===== src/rtl/req_output_arbiter_if.sv =====
// Request-port bundle between NUM_SRC network FIFO outputs, the arbiter and the nodeset port.
// master: arbiter side (samples source words and downstream ack, drives reads and output word).
// slave : environment side (FIFOs present words, downstream consumes the registered word).
// Ports: i_req_vld/i_req_payload/i_req_nodenum per source, o_req_ack one-hot read enable,
//        o_req_vld/o_req_payload/o_req_nodenum/o_req_src output word, i_req_ack downstream consume.
interface req_output_arbiter_if #(
  parameter int NUM_SRC       = 2,
  parameter int PAYLOAD_WIDTH = 16,
  parameter int NODETAG_WIDTH = 6
);
  localparam int SRC_W = $clog2(NUM_SRC);

  logic [NUM_SRC-1:0]                    i_req_vld;
  logic [NUM_SRC-1:0][PAYLOAD_WIDTH-1:0] i_req_payload;
  logic [NUM_SRC-1:0][NODETAG_WIDTH-1:0] i_req_nodenum;
  logic [NUM_SRC-1:0]                    o_req_ack;
  logic                                  o_req_vld;
  logic [PAYLOAD_WIDTH-1:0]              o_req_payload;
  logic [NODETAG_WIDTH-1:0]              o_req_nodenum;
  logic [SRC_W-1:0]                      o_req_src;
  logic                                  i_req_ack;

  modport master (
    input  i_req_vld, i_req_payload, i_req_nodenum, i_req_ack,
    output o_req_ack, o_req_vld, o_req_payload, o_req_nodenum, o_req_src
  );

  modport slave (
    output i_req_vld, i_req_payload, i_req_nodenum, i_req_ack,
    input  o_req_ack, o_req_vld, o_req_payload, o_req_nodenum, o_req_src
  );
endinterface


===== src/rtl/req_output_arbiter.sv =====
// Round-robin, burst-bounded arbiter sharing one nodeset request port among NUM_SRC FIFOs.
// Latency: 1 cycle from grant (o_req_ack) to o_req_vld; 1 word/cycle under continuous i_req_ack.
// Backpressure: while o_req_vld=1 and i_req_ack=0 no grant is issued and all state holds.
// Ports: clk, rst (async active-low), bus (req_output_arbiter_if.master):
//   i_req_vld/payload/nodenum per source in, o_req_ack one-hot read enable out,
//   o_req_vld/payload/nodenum/src registered word out, i_req_ack downstream consume in.
module req_output_arbiter #(
  parameter int NUM_SRC       = 2,
  parameter int PAYLOAD_WIDTH = 16,
  parameter int NODETAG_WIDTH = 6,
  parameter int MAX_BURST     = 4
) (
  input  logic                   clk,
  input  logic                   rst,
  req_output_arbiter_if.master   bus
);
  localparam int SRC_W = $clog2(NUM_SRC);
  localparam int CNT_W = $clog2(MAX_BURST + 1);

  typedef enum logic {
    S_IDLE  = 1'b0,
    S_BURST = 1'b1
  } state_t;

  state_t           state;
  logic [SRC_W-1:0] rr_ptr;
  logic [SRC_W-1:0] owner;
  logic [CNT_W-1:0] burst_cnt;

  logic             load_en;
  logic             owner_vld;
  logic [SRC_W-1:0] owner_next;
  logic [SRC_W-1:0] search_base;
  logic [SRC_W-1:0] cand;
  logic             rr_found;
  logic [SRC_W-1:0] rr_idx;
  logic             grant_vld;
  logic [SRC_W-1:0] grant_idx;
  logic [SRC_W-1:0] grant_next;
  logic             burst_cont;

  // Index arithmetic modulo NUM_SRC; works for non-power-of-2 source counts.
  function automatic logic [SRC_W-1:0] wrap_add(input logic [SRC_W-1:0] base, input int off);
    int s;
    s = int'(base) + off;
    if (s >= NUM_SRC) s = s - NUM_SRC;
    return SRC_W'(s);
  endfunction

  always_comb begin
    load_en    = !bus.o_req_vld || bus.i_req_ack;
    owner_vld  = bus.i_req_vld[owner];
    owner_next = wrap_add(owner, 1);

    // When the owner runs dry mid-burst, the search restarts just past it in the
    // same cycle so another valid source is granted without a bubble.
    search_base = (state == S_BURST) ? owner_next : rr_ptr;

    rr_found = 1'b0;
    rr_idx   = '0;
    cand     = '0;
    for (int i = 0; i < NUM_SRC; i++) begin
      cand = wrap_add(search_base, i);
      if (!rr_found && bus.i_req_vld[cand]) begin
        rr_found = 1'b1;
        rr_idx   = cand;
      end
    end

    burst_cont = (state == S_BURST) && owner_vld;

    grant_vld = 1'b0;
    grant_idx = rr_idx;
    // Gated by rst so no FIFO is popped while the arbiter is held in reset.
    if (rst && load_en) begin
      if (burst_cont) begin
        grant_vld = 1'b1;
        grant_idx = owner;
      end else if (rr_found) begin
        grant_vld = 1'b1;
        grant_idx = rr_idx;
      end
    end
    grant_next = wrap_add(grant_idx, 1);

    bus.o_req_ack = '0;
    if (grant_vld) bus.o_req_ack = NUM_SRC'(1) << grant_idx;
  end

  always_ff @(posedge clk or negedge rst) begin
    if (!rst) begin
      state             <= S_IDLE;
      rr_ptr            <= '0;
      owner             <= '0;
      burst_cnt         <= '0;
      bus.o_req_vld     <= 1'b0;
      bus.o_req_payload <= '0;
      bus.o_req_nodenum <= '0;
      bus.o_req_src     <= '0;
    end else if (load_en) begin
      // Output register drains when nothing is granted.
      bus.o_req_vld <= grant_vld;
      if (grant_vld) begin
        bus.o_req_payload <= bus.i_req_payload[grant_idx];
        bus.o_req_nodenum <= bus.i_req_nodenum[grant_idx];
        bus.o_req_src     <= grant_idx;
      end

      if (burst_cont) begin
        burst_cnt <= burst_cnt + CNT_W'(1);
        if (burst_cnt == CNT_W'(MAX_BURST - 1)) begin
          // Burst exhausted: the owner drops to lowest priority.
          rr_ptr <= owner_next;
          state  <= S_IDLE;
        end
      end else if (grant_vld) begin
        // New owner, either from IDLE or after the previous owner ran dry.
        owner     <= grant_idx;
        burst_cnt <= CNT_W'(1);
        if (state == S_BURST) rr_ptr <= owner_next;
        if (MAX_BURST == 1) begin
          rr_ptr <= grant_next;
          state  <= S_IDLE;
        end else begin
          state <= S_BURST;
        end
      end else if (state == S_BURST) begin
        // Owner went empty and no other source is waiting.
        rr_ptr <= owner_next;
        state  <= S_IDLE;
      end
    end
  end
endmodule

===== src/flat_wrapper.sv =====
// flat-port wrapper written by rule: the top's interface ports become plain ports
module req_output_arbiter_flat 
#(
  parameter int NUM_SRC       = 2,
  parameter int PAYLOAD_WIDTH = 16,
  parameter int NODETAG_WIDTH = 6,
  parameter int MAX_BURST     = 4
)
  (clk, rst, bus_i_req_vld, bus_i_req_payload, bus_i_req_nodenum, bus_i_req_ack, bus_o_req_ack, bus_o_req_vld, bus_o_req_payload, bus_o_req_nodenum, bus_o_req_src);
  req_output_arbiter_if #(.NUM_SRC(NUM_SRC), .PAYLOAD_WIDTH(PAYLOAD_WIDTH), .NODETAG_WIDTH(NODETAG_WIDTH)) bus_i ();
  input  logic clk;
  input  logic rst;
  input wire logic [$bits(bus_i.i_req_vld)-1:0] bus_i_req_vld;
  input wire logic [$bits(bus_i.i_req_payload)-1:0] bus_i_req_payload;
  input wire logic [$bits(bus_i.i_req_nodenum)-1:0] bus_i_req_nodenum;
  input wire logic [$bits(bus_i.i_req_ack)-1:0] bus_i_req_ack;
  output wire logic [$bits(bus_i.o_req_ack)-1:0] bus_o_req_ack;
  output wire logic [$bits(bus_i.o_req_vld)-1:0] bus_o_req_vld;
  output wire logic [$bits(bus_i.o_req_payload)-1:0] bus_o_req_payload;
  output wire logic [$bits(bus_i.o_req_nodenum)-1:0] bus_o_req_nodenum;
  output wire logic [$bits(bus_i.o_req_src)-1:0] bus_o_req_src;
  assign bus_i.i_req_vld = bus_i_req_vld;
  assign bus_i.i_req_payload = bus_i_req_payload;
  assign bus_i.i_req_nodenum = bus_i_req_nodenum;
  assign bus_i.i_req_ack = bus_i_req_ack;
  assign bus_o_req_ack = bus_i.o_req_ack;
  assign bus_o_req_vld = bus_i.o_req_vld;
  assign bus_o_req_payload = bus_i.o_req_payload;
  assign bus_o_req_nodenum = bus_i.o_req_nodenum;
  assign bus_o_req_src = bus_i.o_req_src;
  req_output_arbiter #(.NUM_SRC(NUM_SRC), .PAYLOAD_WIDTH(PAYLOAD_WIDTH), .NODETAG_WIDTH(NODETAG_WIDTH), .MAX_BURST(MAX_BURST)) u_core (.clk(clk), .rst(rst), .bus(bus_i));
endmodule

===== config.mk =====
export PLATFORM = asap7
export DESIGN_NAME = req_output_arbiter_flat
export DESIGN_NICKNAME = d
export VERILOG_FILES = /design/src/rtl/req_output_arbiter_if.sv /design/src/rtl/req_output_arbiter.sv /design/src/flat_wrapper.sv
export SDC_FILE = /design/constraint.sdc
export NUM_CORES = 1
export LEC_CHECK = 0
export BUFFER_PORTS_ARGS = -buffer_cell BUFx2_ASAP7_75t_R
export CAP_MARGIN = 20
export CORE_ASPECT_RATIO = 0.75
export CORE_MARGIN = 2
export CORE_UTILIZATION = 45
export CORNER = TC
export CTS_CLUSTER_SIZE = 8
export DETAILED_ROUTE_END_ITERATION = 7
export PLACE_DENSITY_LB_ADDON = 0.1
export SLEW_MARGIN = 20
export SYNTH_ARGS = -nofsm -noshare
export SYNTH_HDL_FRONTEND = slang
export SYNTH_SLANG_ARGS = --single-unit

===== constraint.sdc =====
# times in ps, capacitances in fF
create_clock -name clk -period 280 [get_ports clk]
set_input_delay 56 -clock clk [delete_from_list [all_inputs] [get_ports clk]]
set_output_delay 56 -clock clk [all_outputs]
set_load 1 [all_outputs]

===== asap7_excerpts/config.mk =====
# Some lines of asap7/config.mk
# A value set with ?= is a default, which the design's own settings replace.
export DONT_USE_CELLS          = *x1p*_ASAP7* *xp*_ASAP7*
export DONT_USE_CELLS          += SDF* ICG*
export PLACE_DENSITY ?= 0.60
export MIN_ROUTING_LAYER       ?= M2
export MIN_CLK_ROUTING_LAYER   ?= M4
export MAX_ROUTING_LAYER       ?= M7

===== asap7_excerpts/tech.lef =====
# Some lines of asap7/lef/asap7_tech_1x_201209.lef
LAYER M1
  TYPE ROUTING ;
  DIRECTION VERTICAL ;
  PITCH 0.036 ;
  WIDTH 0.018 ;
END M1
LAYER M2
  TYPE ROUTING ;
  DIRECTION HORIZONTAL ;
  WIDTH 0.018 ;
  PITCH 0.045 0.036 ;
END M2
LAYER M3
  TYPE ROUTING ;
  DIRECTION VERTICAL ;
  PITCH 0.036 ;
  WIDTH 0.018 ;
END M3
LAYER M4
  TYPE ROUTING ;
  DIRECTION HORIZONTAL ;
  PITCH 0.048 ;
  WIDTH 0.024 ;
END M4
LAYER M5
  TYPE ROUTING ;
  DIRECTION VERTICAL ;
  PITCH 0.048 ;
  WIDTH 0.024 ;
END M5
LAYER M6
  TYPE ROUTING ;
  DIRECTION HORIZONTAL ;
  PITCH 0.064 ;
  WIDTH 0.032 ;
END M6
LAYER M7
  TYPE ROUTING ;
  DIRECTION VERTICAL ;
  PITCH 0.064 ;
  WIDTH 0.032 ;
  TYPE ROUTING ;
  DIRECTION VERTICAL ;
END M7
# Some lines of asap7/lef/asap7sc7p5t_28_R_1x_220121a.lef
SITE asap7sc7p5t
  CLASS CORE ;
  SIZE 0.054 BY 0.270 ;
END asap7sc7p5t

===== asap7_excerpts/setRC.tcl =====
# Some lines of asap7/setRC.tcl
# Resistance in kohm and capacitance in fF, per um of wire. Final timing uses extracted values instead.
set_layer_rc -layer M2 -resistance 4.62311E-02 -capacitance 1.84542E-01
set_layer_rc -layer M3 -resistance 3.63251E-02 -capacitance 1.53955E-01
set_layer_rc -layer M4 -resistance 2.03083E-02 -capacitance 1.89434E-01
set_layer_rc -layer M5 -resistance 1.93005E-02 -capacitance 1.71593E-01
set_layer_rc -layer M6 -resistance 1.18619E-02 -capacitance 1.76146E-01
set_layer_rc -layer M7 -resistance 1.25311E-02 -capacitance 1.47030E-01
set_wire_rc -signal -resistance 3.23151E-02 -capacitance 1.73323E-01
set_wire_rc -clock -resistance 5.13971E-02 -capacitance 1.44549E-01

===== asap7_excerpts/cells.lib =====
/* An excerpt, not the whole library; the values are those that the flow read. It holds, for a
   selection of cell families, the type with the most instances after synthesis (run 1). It also
   covers part of the worst setup path after synthesis (run 1). Delay tables are given for some arcs
   of that path, cut to the rows and columns near its slews and loads. Where several tables fit an
   arc's edges, the slowest sets its delay; tables that set no delay on this path are left out.
   Further tables are examples, with their first few index points only. All files have the units and
   conditions of the first. Everything else is left out. */
/* asap7/lib/NLDM/asap7sc7p5t_AO_RVT_TT_nldm_211120.lib.gz */
library (asap7sc7p5t_AO_RVT_TT_nldm_211120) {
  delay_model : table_lookup;
  capacitive_load_unit (1,ff);
  leakage_power_unit : "1pW";
  time_unit : "1ps";
  voltage_unit : "1V";
  nom_temperature : 25;
  nom_voltage : 0.7;
  operating_conditions (PVT_0P7V_25C) {
    process : 1;
    temperature : 25;
    voltage : 0.7;
  }
  lu_table_template (delay_template_7x7_x1) {
    variable_1 : input_net_transition;
    variable_2 : total_output_net_capacitance;
  }
  cell (AOI21x1_ASAP7_75t_R) {
    area : 0.11664;
    pin (Y) {
      direction : output;
      function : "(!A1 * !B) + (!A2 * !B)";
      timing () {
        related_pin : "A2";
        timing_sense : negative_unate;
        timing_type : combinational;
        cell_rise (delay_template_7x7_x1) {
          index_1 ("20, 40, 80");
          index_2 ("2.88, 5.76");
          values ( \
            "22.8172, 33.9947", \
            "27.8388, 39.3208", \
            "35.4464, 48.9634" \
          );
        }
      }
    }
    pin (A1) {
      direction : input;
      capacitance : 1.11252;
    }
    pin (A2) {
      direction : input;
      capacitance : 0.963289;
    }
    pin (B) {
      direction : input;
      capacitance : 1.13437;
    }
  }
}
/* asap7/lib/NLDM/asap7sc7p5t_INVBUF_RVT_TT_nldm_220122.lib.gz */
library (asap7sc7p5t_INVBUF_RVT_TT_nldm_211120) {
  lu_table_template (delay_template_7x7_x1) {
    variable_1 : input_net_transition;
    variable_2 : total_output_net_capacitance;
  }
  cell (BUFx3_ASAP7_75t_R) {
    area : 0.08748;
    pin (Y) {
      direction : output;
      function : "A";
      timing () {
        related_pin : "A";
        timing_sense : positive_unate;
        timing_type : combinational;
        cell_rise (delay_template_7x7_x1) {
          index_1 ("10, 20, 40");
          index_2 ("1.44, 2.88, 5.76");
          values ( \
            "17.108, 19.5031, 23.7218", \
            "20.3993, 22.7706, 26.961", \
            "25.6271, 28.069, 32.3295" \
          );
        }
      }
    }
    pin (A) {
      direction : input;
      capacitance : 0.62959;
    }
  }
  cell (INVx1_ASAP7_75t_R) {
    area : 0.04374;
    leakage_power () {
      value : 51.1588;
    }
    pin (Y) {
      direction : output;
      function : "!A";
    }
    pin (A) {
      direction : input;
      capacitance : 0.619928;
    }
  }
}
/* asap7/lib/NLDM/asap7sc7p5t_OA_RVT_TT_nldm_211120.lib.gz */
library (asap7sc7p5t_OA_RVT_TT_nldm_211120) {
  lu_table_template (delay_template_7x7_x1) {
    variable_1 : input_net_transition;
    variable_2 : total_output_net_capacitance;
  }
  cell (OA21x2_ASAP7_75t_R) {
    area : 0.10206;
    pin (Y) {
      direction : output;
      function : "(A1 * B) + (A2 * B)";
      timing () {
        related_pin : "A1";
        timing_sense : positive_unate;
        timing_type : combinational;
        cell_fall (delay_template_7x7_x1) {
          index_1 ("20, 40");
          index_2 ("2.88, 5.76, 11.52");
          values ( \
            "31.1131, 36.8611, 46.9376", \
            "35.7356, 41.5246, 51.5884" \
          );
        }
      }
    }
    pin (A1) {
      direction : input;
      capacitance : 0.554684;
    }
    pin (A2) {
      direction : input;
      capacitance : 0.584891;
    }
    pin (B) {
      direction : input;
      capacitance : 0.572654;
    }
  }
}
/* asap7/lib/NLDM/asap7sc7p5t_SEQ_RVT_TT_nldm_220123.lib */
library (asap7sc7p5t_SEQ_RVT_TT_nldm_220123) {
  lu_table_template (delay_template_7x7) {
    variable_1 : input_net_transition;
    variable_2 : total_output_net_capacitance;
  }
  power_lut_template (passive_power_template_7x1) {
    variable_1 : input_transition_time;
  }
  cell (DFFASRHQNx1_ASAP7_75t_R) {
    area : 0.37908;
    leakage_power () {
      value : 288.555;
    }
    pin (QN) {
      direction : output;
      function : "IQN";
      timing () {
        related_pin : "CLK";
        timing_sense : non_unate;
        timing_type : rising_edge;
        cell_fall (delay_template_7x7) {
          index_1 ("5, 10");
          index_2 ("1.44, 2.88, 5.76");
          values ( \
            "58.133, 67.2161, 80.6453", \
            "59.8579, 68.9454, 82.3745" \
          );
        }
      }
    }
    pin (CLK) {
      direction : input;
      capacitance : 0.462899;
      internal_power () {
        when : "(!D * !RESETN * !SETN * !QN)";
        rise_power (passive_power_template_7x1) {
          index_1 ("5, 10");
          values ( \
            "0.267014, 0.264108" \
          );
        }
      }
    }
    pin (D) {
      direction : input;
      capacitance : 0.561679;
    }
    pin (RESETN) {
      direction : input;
      capacitance : 0.73979;
    }
    pin (SETN) {
      direction : input;
      capacitance : 1.07945;
    }
    ff (IQN,IQNN) {
      clear : "!SETN";
      clocked_on : "CLK";
      next_state : "!D";
      preset : "!RESETN";
    }
  }
}
/* asap7/lib/NLDM/asap7sc7p5t_SIMPLE_RVT_TT_nldm_211120.lib.gz */
library (asap7sc7p5t_SIMPLE_RVT_TT_nldm_211120) {
  lu_table_template (delay_template_7x7_x1) {
    variable_1 : input_net_transition;
    variable_2 : total_output_net_capacitance;
  }
  power_lut_template (power_template_7x7_x1) {
    variable_1 : input_transition_time;
    variable_2 : total_output_net_capacitance;
  }
  cell (AND2x2_ASAP7_75t_R) {
    area : 0.08748;
    pin (Y) {
      direction : output;
      function : "(A * B)";
      timing () {
        related_pin : "B";
        timing_sense : positive_unate;
        timing_type : combinational;
        cell_rise (delay_template_7x7_x1) {
          index_1 ("20, 40, 80");
          index_2 ("1.44, 2.88");
          values ( \
            "24.0901, 27.6689", \
            "29.1856, 32.8519", \
            "35.9253, 39.6315" \
          );
        }
      }
    }
    pin (A) {
      direction : input;
      capacitance : 0.483326;
    }
    pin (B) {
      direction : input;
      capacitance : 0.526322;
    }
  }
  cell (OR3x1_ASAP7_75t_R) {
    area : 0.08748;
    leakage_power () {
      value : 98.7865;
    }
    pin (Y) {
      direction : output;
      function : "(A) + (B) + (C)";
      internal_power () {
        related_pin : "C";
        rise_power (power_template_7x7_x1) {
          index_1 ("5, 10");
          index_2 ("0.72, 1.44");
          values ( \
            "0.0965984, 0.10064", \
            "0.0930368, 0.0970033" \
          );
        }
      }
    }
    pin (A) {
      direction : input;
      capacitance : 0.591509;
    }
    pin (B) {
      direction : input;
      capacitance : 0.553062;
    }
    pin (C) {
      direction : input;
      capacitance : 0.553348;
    }
  }
  cell (XNOR2x1_ASAP7_75t_R) {
    area : 0.17496;
    pin (Y) {
      direction : output;
      function : "(A * B) + (!A * !B)";
      timing () {
        related_pin : "B";
        timing_sense : positive_unate;
        timing_type : combinational;
        when : "A";
        cell_fall (delay_template_7x7_x1) {
          index_1 ("10, 20, 40");
          index_2 ("0.72, 1.44, 2.88, 5.76");
          values ( \
            "19.1761, 21.5968, 26.0556, 34.4887", \
            "22.696, 25.1206, 29.5674, 38.0097", \
            "28.4958, 30.9651, 35.5032, 43.9435" \
          );
        }
      }
    }
    pin (A) {
      direction : input;
      capacitance : 1.51956;
    }
    pin (B) {
      direction : input;
      capacitance : 1.51635;
    }
  }
}

Use of the excerpt's cells after synthesis (run 1)
{ "synth_cells_by_type": {"columns": ["lib_cell", "n", "total_area_um2"], "rows": [
  ["OR3x1", 46, 4.024],
  ["DFFASRHQNx1", 30, 11.372],
  ["INVx1", 27, 1.181],
  ["OA21x2", 6, 0.612],
  ["AND2x2", 4, 0.350],
  ["BUFx3", 4, 0.350],
  ["XNOR2x1", 1, 0.175],
  ["AOI21x1", 1, 0.117],
  ["types not in the excerpt (16)", 55, 5.788],
  ["all cells", 174, 23.970]
]} }

Cell delays on the worst setup path before layout (run 1)
OpenSTA, ideal clock, no wires.
{ "synth_launch": {"kind": "reg-to-output", "launch_clk_at_ps": 0.0} }
{ "synth_arcs": {"columns": ["lib_cell", "arc", "edges", "input_transition_ps", "load_fF", "arc_delay_ps", "t_out_ps"], "rows": [
  ["DFFASRHQNx1", "CLK->QN", "rise->fall", 0.0, 2.68, 64.2, 64.2],
  ["OA21x2", "A1->Y", "fall->fall", 36.7, 3.33, 35.9, 100.1],
  ["XNOR2x1", "B->Y", "fall->fall", 18.1, 1.53, 24.7, 124.9],
  ["AOI21x1", "A2->Y", "fall->rise", 21.0, 3.33, 24.8, 149.7],
  ["BUFx3", "A->Y", "rise->rise", 36.4, 5.40, 30.8, 180.5],
  ["AND2x2", "B->Y", "rise->rise", 20.6, 1.56, 24.5, 205.0]
]} }
{ "synth_path_end": {"t_arrival_ps": 205.0, "t_required_ps": 224.0, "slack_ps": 19.0} }

==> results.txt, run 1 <==
Most frequent cell after synthesis: OR3x1
First-pass GRT wire length: 969 um
Sequential share of power: 39.1%
Slew HR: 70.7%
Share of layout cells above drive strength 1: 46.3%
Row cnt: 22
Post-layout net count: 335
Root buffer cell: BUFx2
Final setup vio count: 2
Post-Syn Area: 24.0 um2
Clock Latency Late Sink: 50 ps
Max-slew violation count: 0
Static Leak: 22.9 nW
Unrepaired setup endpoints after global routing: yes
I/O Pins: 75
Synth Warn #: 1
Total die area: 128 um2
Clock Power Share: 19.8%
Syn Inst Count: 174
Vias per Instance: 6.33
Initial Utilization: 48.2%
WL per Instance: 1.84 um
Async SR Flop Fraction: 100%
# diodes: 0
Largest net degree at the start of global routing: 36
Switching Fraction: 32.6%
DRT iter0 DRCs: 37
Gpl congestion: 0.541
Total Power: 0.480 mW
Final total negative setup slack: -31.1 ps
Post-placement cell count: 321
Overflow after GRT: 0
Clock Path Buffers: 2
Status: finished, violations left
Gr usage total: 5.88%
Top cell type by total area after synthesis: DFFASRHQNx1
Htree depth: 2
Die Ht: 10.3 um
CP Cell Sequence: OA21x2 -> XNOR2x1 -> AO21x2 -> AND2x2 -> BUFx3
Final setup margin: -16.7 ps
Dpl cell area: 32.0 um2
Hold_ws: 25.6 ps
Syn_area_per_cell: 0.138 um2
Startpoint types: register
Worst Skew: 4.79 ps
WP data arrival: 241 ps
Final period util: 106%
Pre-antenna DRT Iters: 6
CTS tree: done
Hold Vio Cnt, Final: 0
Critical path required time: 224 ps
Post-synth top cells: OR3x1, DFFASRHQNx1, INVx1
Post-route minimum period: 297 ps
Critical path class: reg2out
Post-synth top area share: 47.4%
Failing checks: negative setup slack
CP max FO: 3
Total of max-cap violations: 0
Via count: 2095
Detailed Route WL: 610 um
Post-DP HPWL: 490 um
Detailed-route DRC error count: 0
Total CTS buffers: 5
Top area cells in the synthesized netlist: DFFASRHQNx1, OR3x1, OA211x2
Worst Max-Slew Pin Slew: 93.8 ps
Most used DFF post-synth: DFFASRHQNx1
Util after Layout: 66.5%
Slowest CP cell: DFFASRHQNx1
PortBufs: 74
Internal power: 0.324 mW
Hold Buf Count CTS: 0
Final Non-Filler Cells: 331
Fmax achieved: 3370 MHz
Die Width: 12.4 um
Syn-to-layout area delta: 37.9%
CTS Sinks: 30
Core area: 49.7 um2
Number of global-route vias before repair: 1940
Worst Setup End Kind: primary output
Final antenna-violating net count: 0
Worst-path clk slew: 30 ps
Filler instances: 308
Yosys cell types: 24
R2R setup slack: 8 ps
Peak VDD IR: 0.00535 V
Post-route cell area: 33.1 um2
Worst stage delay on the critical path: 66 ps
Seq/Total Area, Yosys: 47.4%
Hold/Removal Path Class: in2async
Comb power frac: 41.2%
Pre-CTS setup slack: 12.3 ps
FF+latch count, synth: 30
Switching power: 0.156 mW
PD cells: 14500 nW/um2
final timing paths:
| check | cells after the start | from | to |
|---|---|---|---|
| setup / recovery | 5 | u_core.bus.o_req_vld | bus_o_req_ack[0] |
| hold / removal | 2 | rst | u_core.state |
| setup reg to reg | 7 | u_core.bus.o_req_vld | u_core.bus.o_req_payload[6] |
| hold reg to reg | 2 | u_core.bus.o_req_src | u_core.bus.o_req_src |
| max in group asynchronous | 2 | rst | u_core.bus.o_req_nodenum[1] |
| min in group clk | 3 | bus_i_req_ack | u_core.bus.o_req_vld |
cell type report:
class / instances / area (um2) / share of cell area (%)
Clock buffer: 7 / 0.773 / 2.34
Multi-Input combinational cell: 104 / 10.3 / 31.1
Tie cell: 30 / 1.31 / 3.97
Timing Repair Buffer: 88 / 6.77 / 20.5
Inverter: 27 / 1.18 / 3.57
Clock inverter: 1 / 0.0729 / 0.221
Tap cell: 44 / 1.28 / 3.88
Sequential cell: 30 / 11.4 / 34.4
per-layer routing:
layer / vias to the layer above / GRT usage, % / wire length, um
M1: 790 / - / -
M2: 1083 / 12.4 / 213
M3: 166 / 10.3 / 263
M4: 54 / 3.09 / 78
M5: 2 / 3.33 / 55
M6: 0 / 0 / 0
M7: - / 0 / 0
power by group through the flow:
stage	Sequential [mW]	Combinational, mW	Clock [mW]
after global placement	0.192	0.196	0
after CTS	0.188	0.200	0.0960
after global routing	0.190	0.210	0.100
final	0.188	0.198	0.0949
after floorplan	0.189	0.137	0
after detailed placement	0.192	0.197	0
placed cells by master (no fill, tap or decap), drive strengths merged:
cell type,netlist,routed
OR4,1,1
NOR2,4,4
AO32,1,1
DFFASRHQN,30,30
OR2,3,3
INV,27,28
TIEHI,1,30
AND2,4,4
AO21,4,4
NAND2,3,3
BUF,12,95
XNOR2,1,1
OR3,46,46
AND3,1,1
AO22,1,1
NAND3,1,1
OA21,6,6
AOI21,1,1
OAI21,4,4
OA211,23,23
worst max-delay path: cells and delay by family, from the launching register on:
| family | cells | cell delay, ps |
|---|---|---|
| AO/OA/AOI/OAI | 2 | 61 |
| AND/OR/NAND/NOR | 1 | 20 |
| flip-flops | 1 | 66 |
| XOR/XNOR | 1 | 26 |
| buffers and inverters | 1 | 18 |
what timing repair did:
action,in CTS,in global routing
endpoints found under the hold margin,0,0
setup endpoints to repair,2,9
cloned,0,0
setup buffers,2,0
pin swaps,2,2
resized for setup,2,0
state kept, by name, indices dropped and copies added (netlist names):
name                      flops
u_core.owner                  1
u_core.rr_ptr                 1
u_core.bus.o_req_nodenum      6
u_core.bus.o_req_vld          1
u_core.state                  1
u_core.bus.o_req_src          1
u_core.burst_cnt              3
u_core.bus.o_req_payload     16
cells by family (layout without fill, tap and decap cells):
family | Yosys count | in the layout | synth area share, %
simple gates | 63 | 63 | 23.5
other cells | 1 | 30 | 0.182
xor+xnor | 1 | 1 | 0.730
compound gates | 40 | 40 | 18.7
flops | 30 | 30 | 47.4
buf+inv | 39 | 123 | 9.43
Power figures use the tool's default switching activity.
==> run 2, diff against run 1 <==
--- a/config.mk
+++ b/config.mk
@@ -13,7 +13,9 @@
 export CORNER = TC
 export CTS_CLUSTER_SIZE = 8
 export DETAILED_ROUTE_END_ITERATION = 7
+export MAX_ROUTING_LAYER = M5
 export PLACE_DENSITY_LB_ADDON = 0.1
+export SKIP_LAST_GASP = 1
 export SLEW_MARGIN = 20
 export SYNTH_ARGS = -nofsm -noshare
 export SYNTH_HDL_FRONTEND = slang
==> run 2 against run 1 <==
  * The flow still finishes with violations (negative setup slack)
  * Sequential power barely moved
  * Clock power down 4.1%
  * Sequential share of layout area decreased by 0.23 points
  * Via count fell by 0.72%
  * Wire length increased by 0.33%
  * Critical path depth did not move
  * Design area up 0.66%
  * Die area is the same
  * Critical path type unchanged
==> results.txt, run 2 (synthesis gave the netlist of run 1 again) <==
Hold Buf Count CTS: 0 (unchanged)
Final period util: 105% (-1.2 points)
Largest net degree at the start of global routing: 36 (unchanged)
DRT iter0 DRCs: 76 (+110%)
Post-route minimum period: 293 ps (-3.25 ps)
Pre-CTS setup slack: 13.3 ps (+1.07 ps)
Switching power: 0.154 mW (-1.6%)
Reg2reg start: u_core.bus.o_req_vld
Internal power: 0.325 mW (+0.34%)
Initial Utilization: 48.2% (unchanged)
Wire length on M2: 217 um (+1.9%)
PD cells: 14400 nW/um2 (-0.96%)
Via count: 2080 (-0.72%)
Setup crit start: u_core.bus.o_req_vld
Hold/Removal Path Class: in2async
Max-slew violation count: 0 (unchanged)
Worst stage delay on the critical path: 66 ps (about the same)
Post-DP HPWL: 491 um (+0.27%)
Switching Fraction: 32.1% (-0.44 points)
Worst Skew: 4.38 ps (-0.418 ps)
# diodes: 0 (unchanged)
Total of max-cap violations: 0 (unchanged)
Hold Vio Cnt, Final: 0 (unchanged)
Worst-path clk slew: 29 ps (about the same)
Htree depth: 2 (unchanged)
Detailed Route WL: 612 um (+0.33%)
Max reg flops: 16 (unchanged)
Critical path required time: 224 ps (about the same)
Row cnt: 22 (unchanged)
Detailed-route DRC error count: 0 (unchanged)
Gr usage total: 7.59% (+1.7 points)
Root buffer cell: BUFx2
Clock Path Buffers: 2 (unchanged)
Comb power frac: 41.8% (+0.6 points)
Most common cell after layout, fill and taps aside: BUFx2
Startpoint types: register
PortBufs: 74 (unchanged)
Largest regs: u_core.bus.o_req_payload (16), u_core.bus.o_req_nodenum (6), u_core.burst_cnt (3)
Critical path class: reg2out
Gpl congestion: 0.579 (+7.0%)
Slew HR: 72.1% (+1.4 points)
Overflow after GRT: 0 (unchanged)
Worst Max-Slew Pin Slew: 89.4 ps (-4.39 ps)
Core area: 49.7 um2 (unchanged)
WP data arrival: 237 ps (-3 ps)
Clock Power Share: 19.0% (-0.8 points)
Vias per Instance: 6.23 (-1.6%)
M4 wire length: 87 um (+12%)
Slowest CP cell: DFFASRHQNx1
M3 routed WL: 250 um (-4.9%)
Syn-to-layout area delta: 38.8%
Post-layout net count: 338 (+0.90%)
WL per Instance: 1.83 um (-0.57%)
Final total negative setup slack: -23.2 ps (+7.86 ps)
Total Power: 0.479 mW (-0.31%)
Die Width: 12.4 um (unchanged)
CTS tree: done
Die Ht: 10.3 um (unchanged)
Pre-antenna DRT Iters: 4 (-2)
Total die area: 128 um2 (unchanged)
Sequential share of power: 39.2% (about the same)
Final setup vio count: 2 (unchanged)
Worst Setup End Kind: primary output
Peak VDD IR: 0.00501 V (-6.3%)
Static Leak: 23.1 nW (+0.82%)
Share of layout cells above drive strength 1: 46.9% (+0.56 points)
Unrepaired setup endpoints after global routing: yes
I/O Pins: 75 (unchanged)
Status: finished, violations left
Fmax achieved: 3410 MHz (+1.1%)
CP Cell Sequence: OA21x2 -> XNOR2x1 -> AO21x2 -> AND2x2 -> BUFx3
Number of global-route vias before repair: 1935 (-0.26%)
CTS Sinks: 30 (unchanged)
Total CTS buffers: 5 (unchanged)
Final setup margin: -13.4 ps (+3.25 ps)
Largest Register: u_core.bus.o_req_payload
Clock Latency Late Sink: 50 ps (about the same)
First-pass GRT wire length: 962 um (-0.72%)
Failing checks: negative setup slack
Commonest cells after routing, fill and taps aside: BUFx2, OR3x1, DFFASRHQNx1, TIEHIx1, INVx1
CP max FO: 2 (-1)
Final antenna-violating net count: 0 (unchanged)
[run 2: power groups by stage]
stage	Combinational (mW)	Sequential [mW]	Clock (mW)
final	0.200	0.188	0.0910
after global routing	0.212	0.190	0.0957
after CTS	0.200	0.188	0.0923
after detailed placement	0.197	0.192	0
after global placement	0.196	0.192	0
after floorplan	0.137	0.189	0
[run 2: final timing paths]
path | end | cells after the start | slack (ps)
setup / recovery | bus_o_req_ack[0] | 5 | -13
hold / removal | u_core.bus.o_req_vld | 2 | 29
setup reg to reg | u_core.bus.o_req_payload[6] | 7 | 8
hold reg to reg | u_core.bus.o_req_src | 2 | 70
max in group asynchronous | u_core.bus.o_req_payload[2] | 2 | 223
min in group clk | u_core.bus.o_req_vld | 3 | 38
[run 2: repair_timing]
action / CTS / global route
endpoints found under the setup margin: 2 / 2
hold endpoints to repair: 0 / 0
resized for setup: 1 / 0
setup buffers: 3 / 2
pin swaps: 2 / 3
[run 2: area by class of cell]
cell class	instances	area, um2
clock buffers	8	0.816
fillers	300	16.4
inverters	27	1.18
multi-input cells	104	10.3
flip-flops and latches	30	11.4
well taps	44	1.28
tie cells	30	1.31
repair buffers	91	7.01
[run 2: per-layer routing]
layer	vias up	global-route usage (%)	share of wire [%]
M6	0	-	0
M7	-	-	0
M4	50	2.99	14
M5	0	3.24	9.3
M2	1074	12.8	35
M1	796	-	-
M3	160	9.89	41
[run 2: per-stage QoR]
stage | cells | hold WS [ps] | instance area, um2 | utilization, %
after detailed placement | 321 | 70.4 | 32.0 | 64.4
after CTS | 332 | 29.0 | 33.1 | 66.6
final | 334 | 28.8 | 33.3 | 66.9
after global routing | 334 | 28.0 | 33.3 | 66.9
after global placement | 321 | 69.6 | 32.0 | 64.4
after floorplan | 203 | 34.8 | 25.2 | -
[run 2: worst max-delay path, delay by kind of cell (launching register included)]
family,cells,cell delay [ps]
xor+xnor,1,25
buf+inv,1,18
flops,1,66
compound gates,2,59
simple gates,1,20
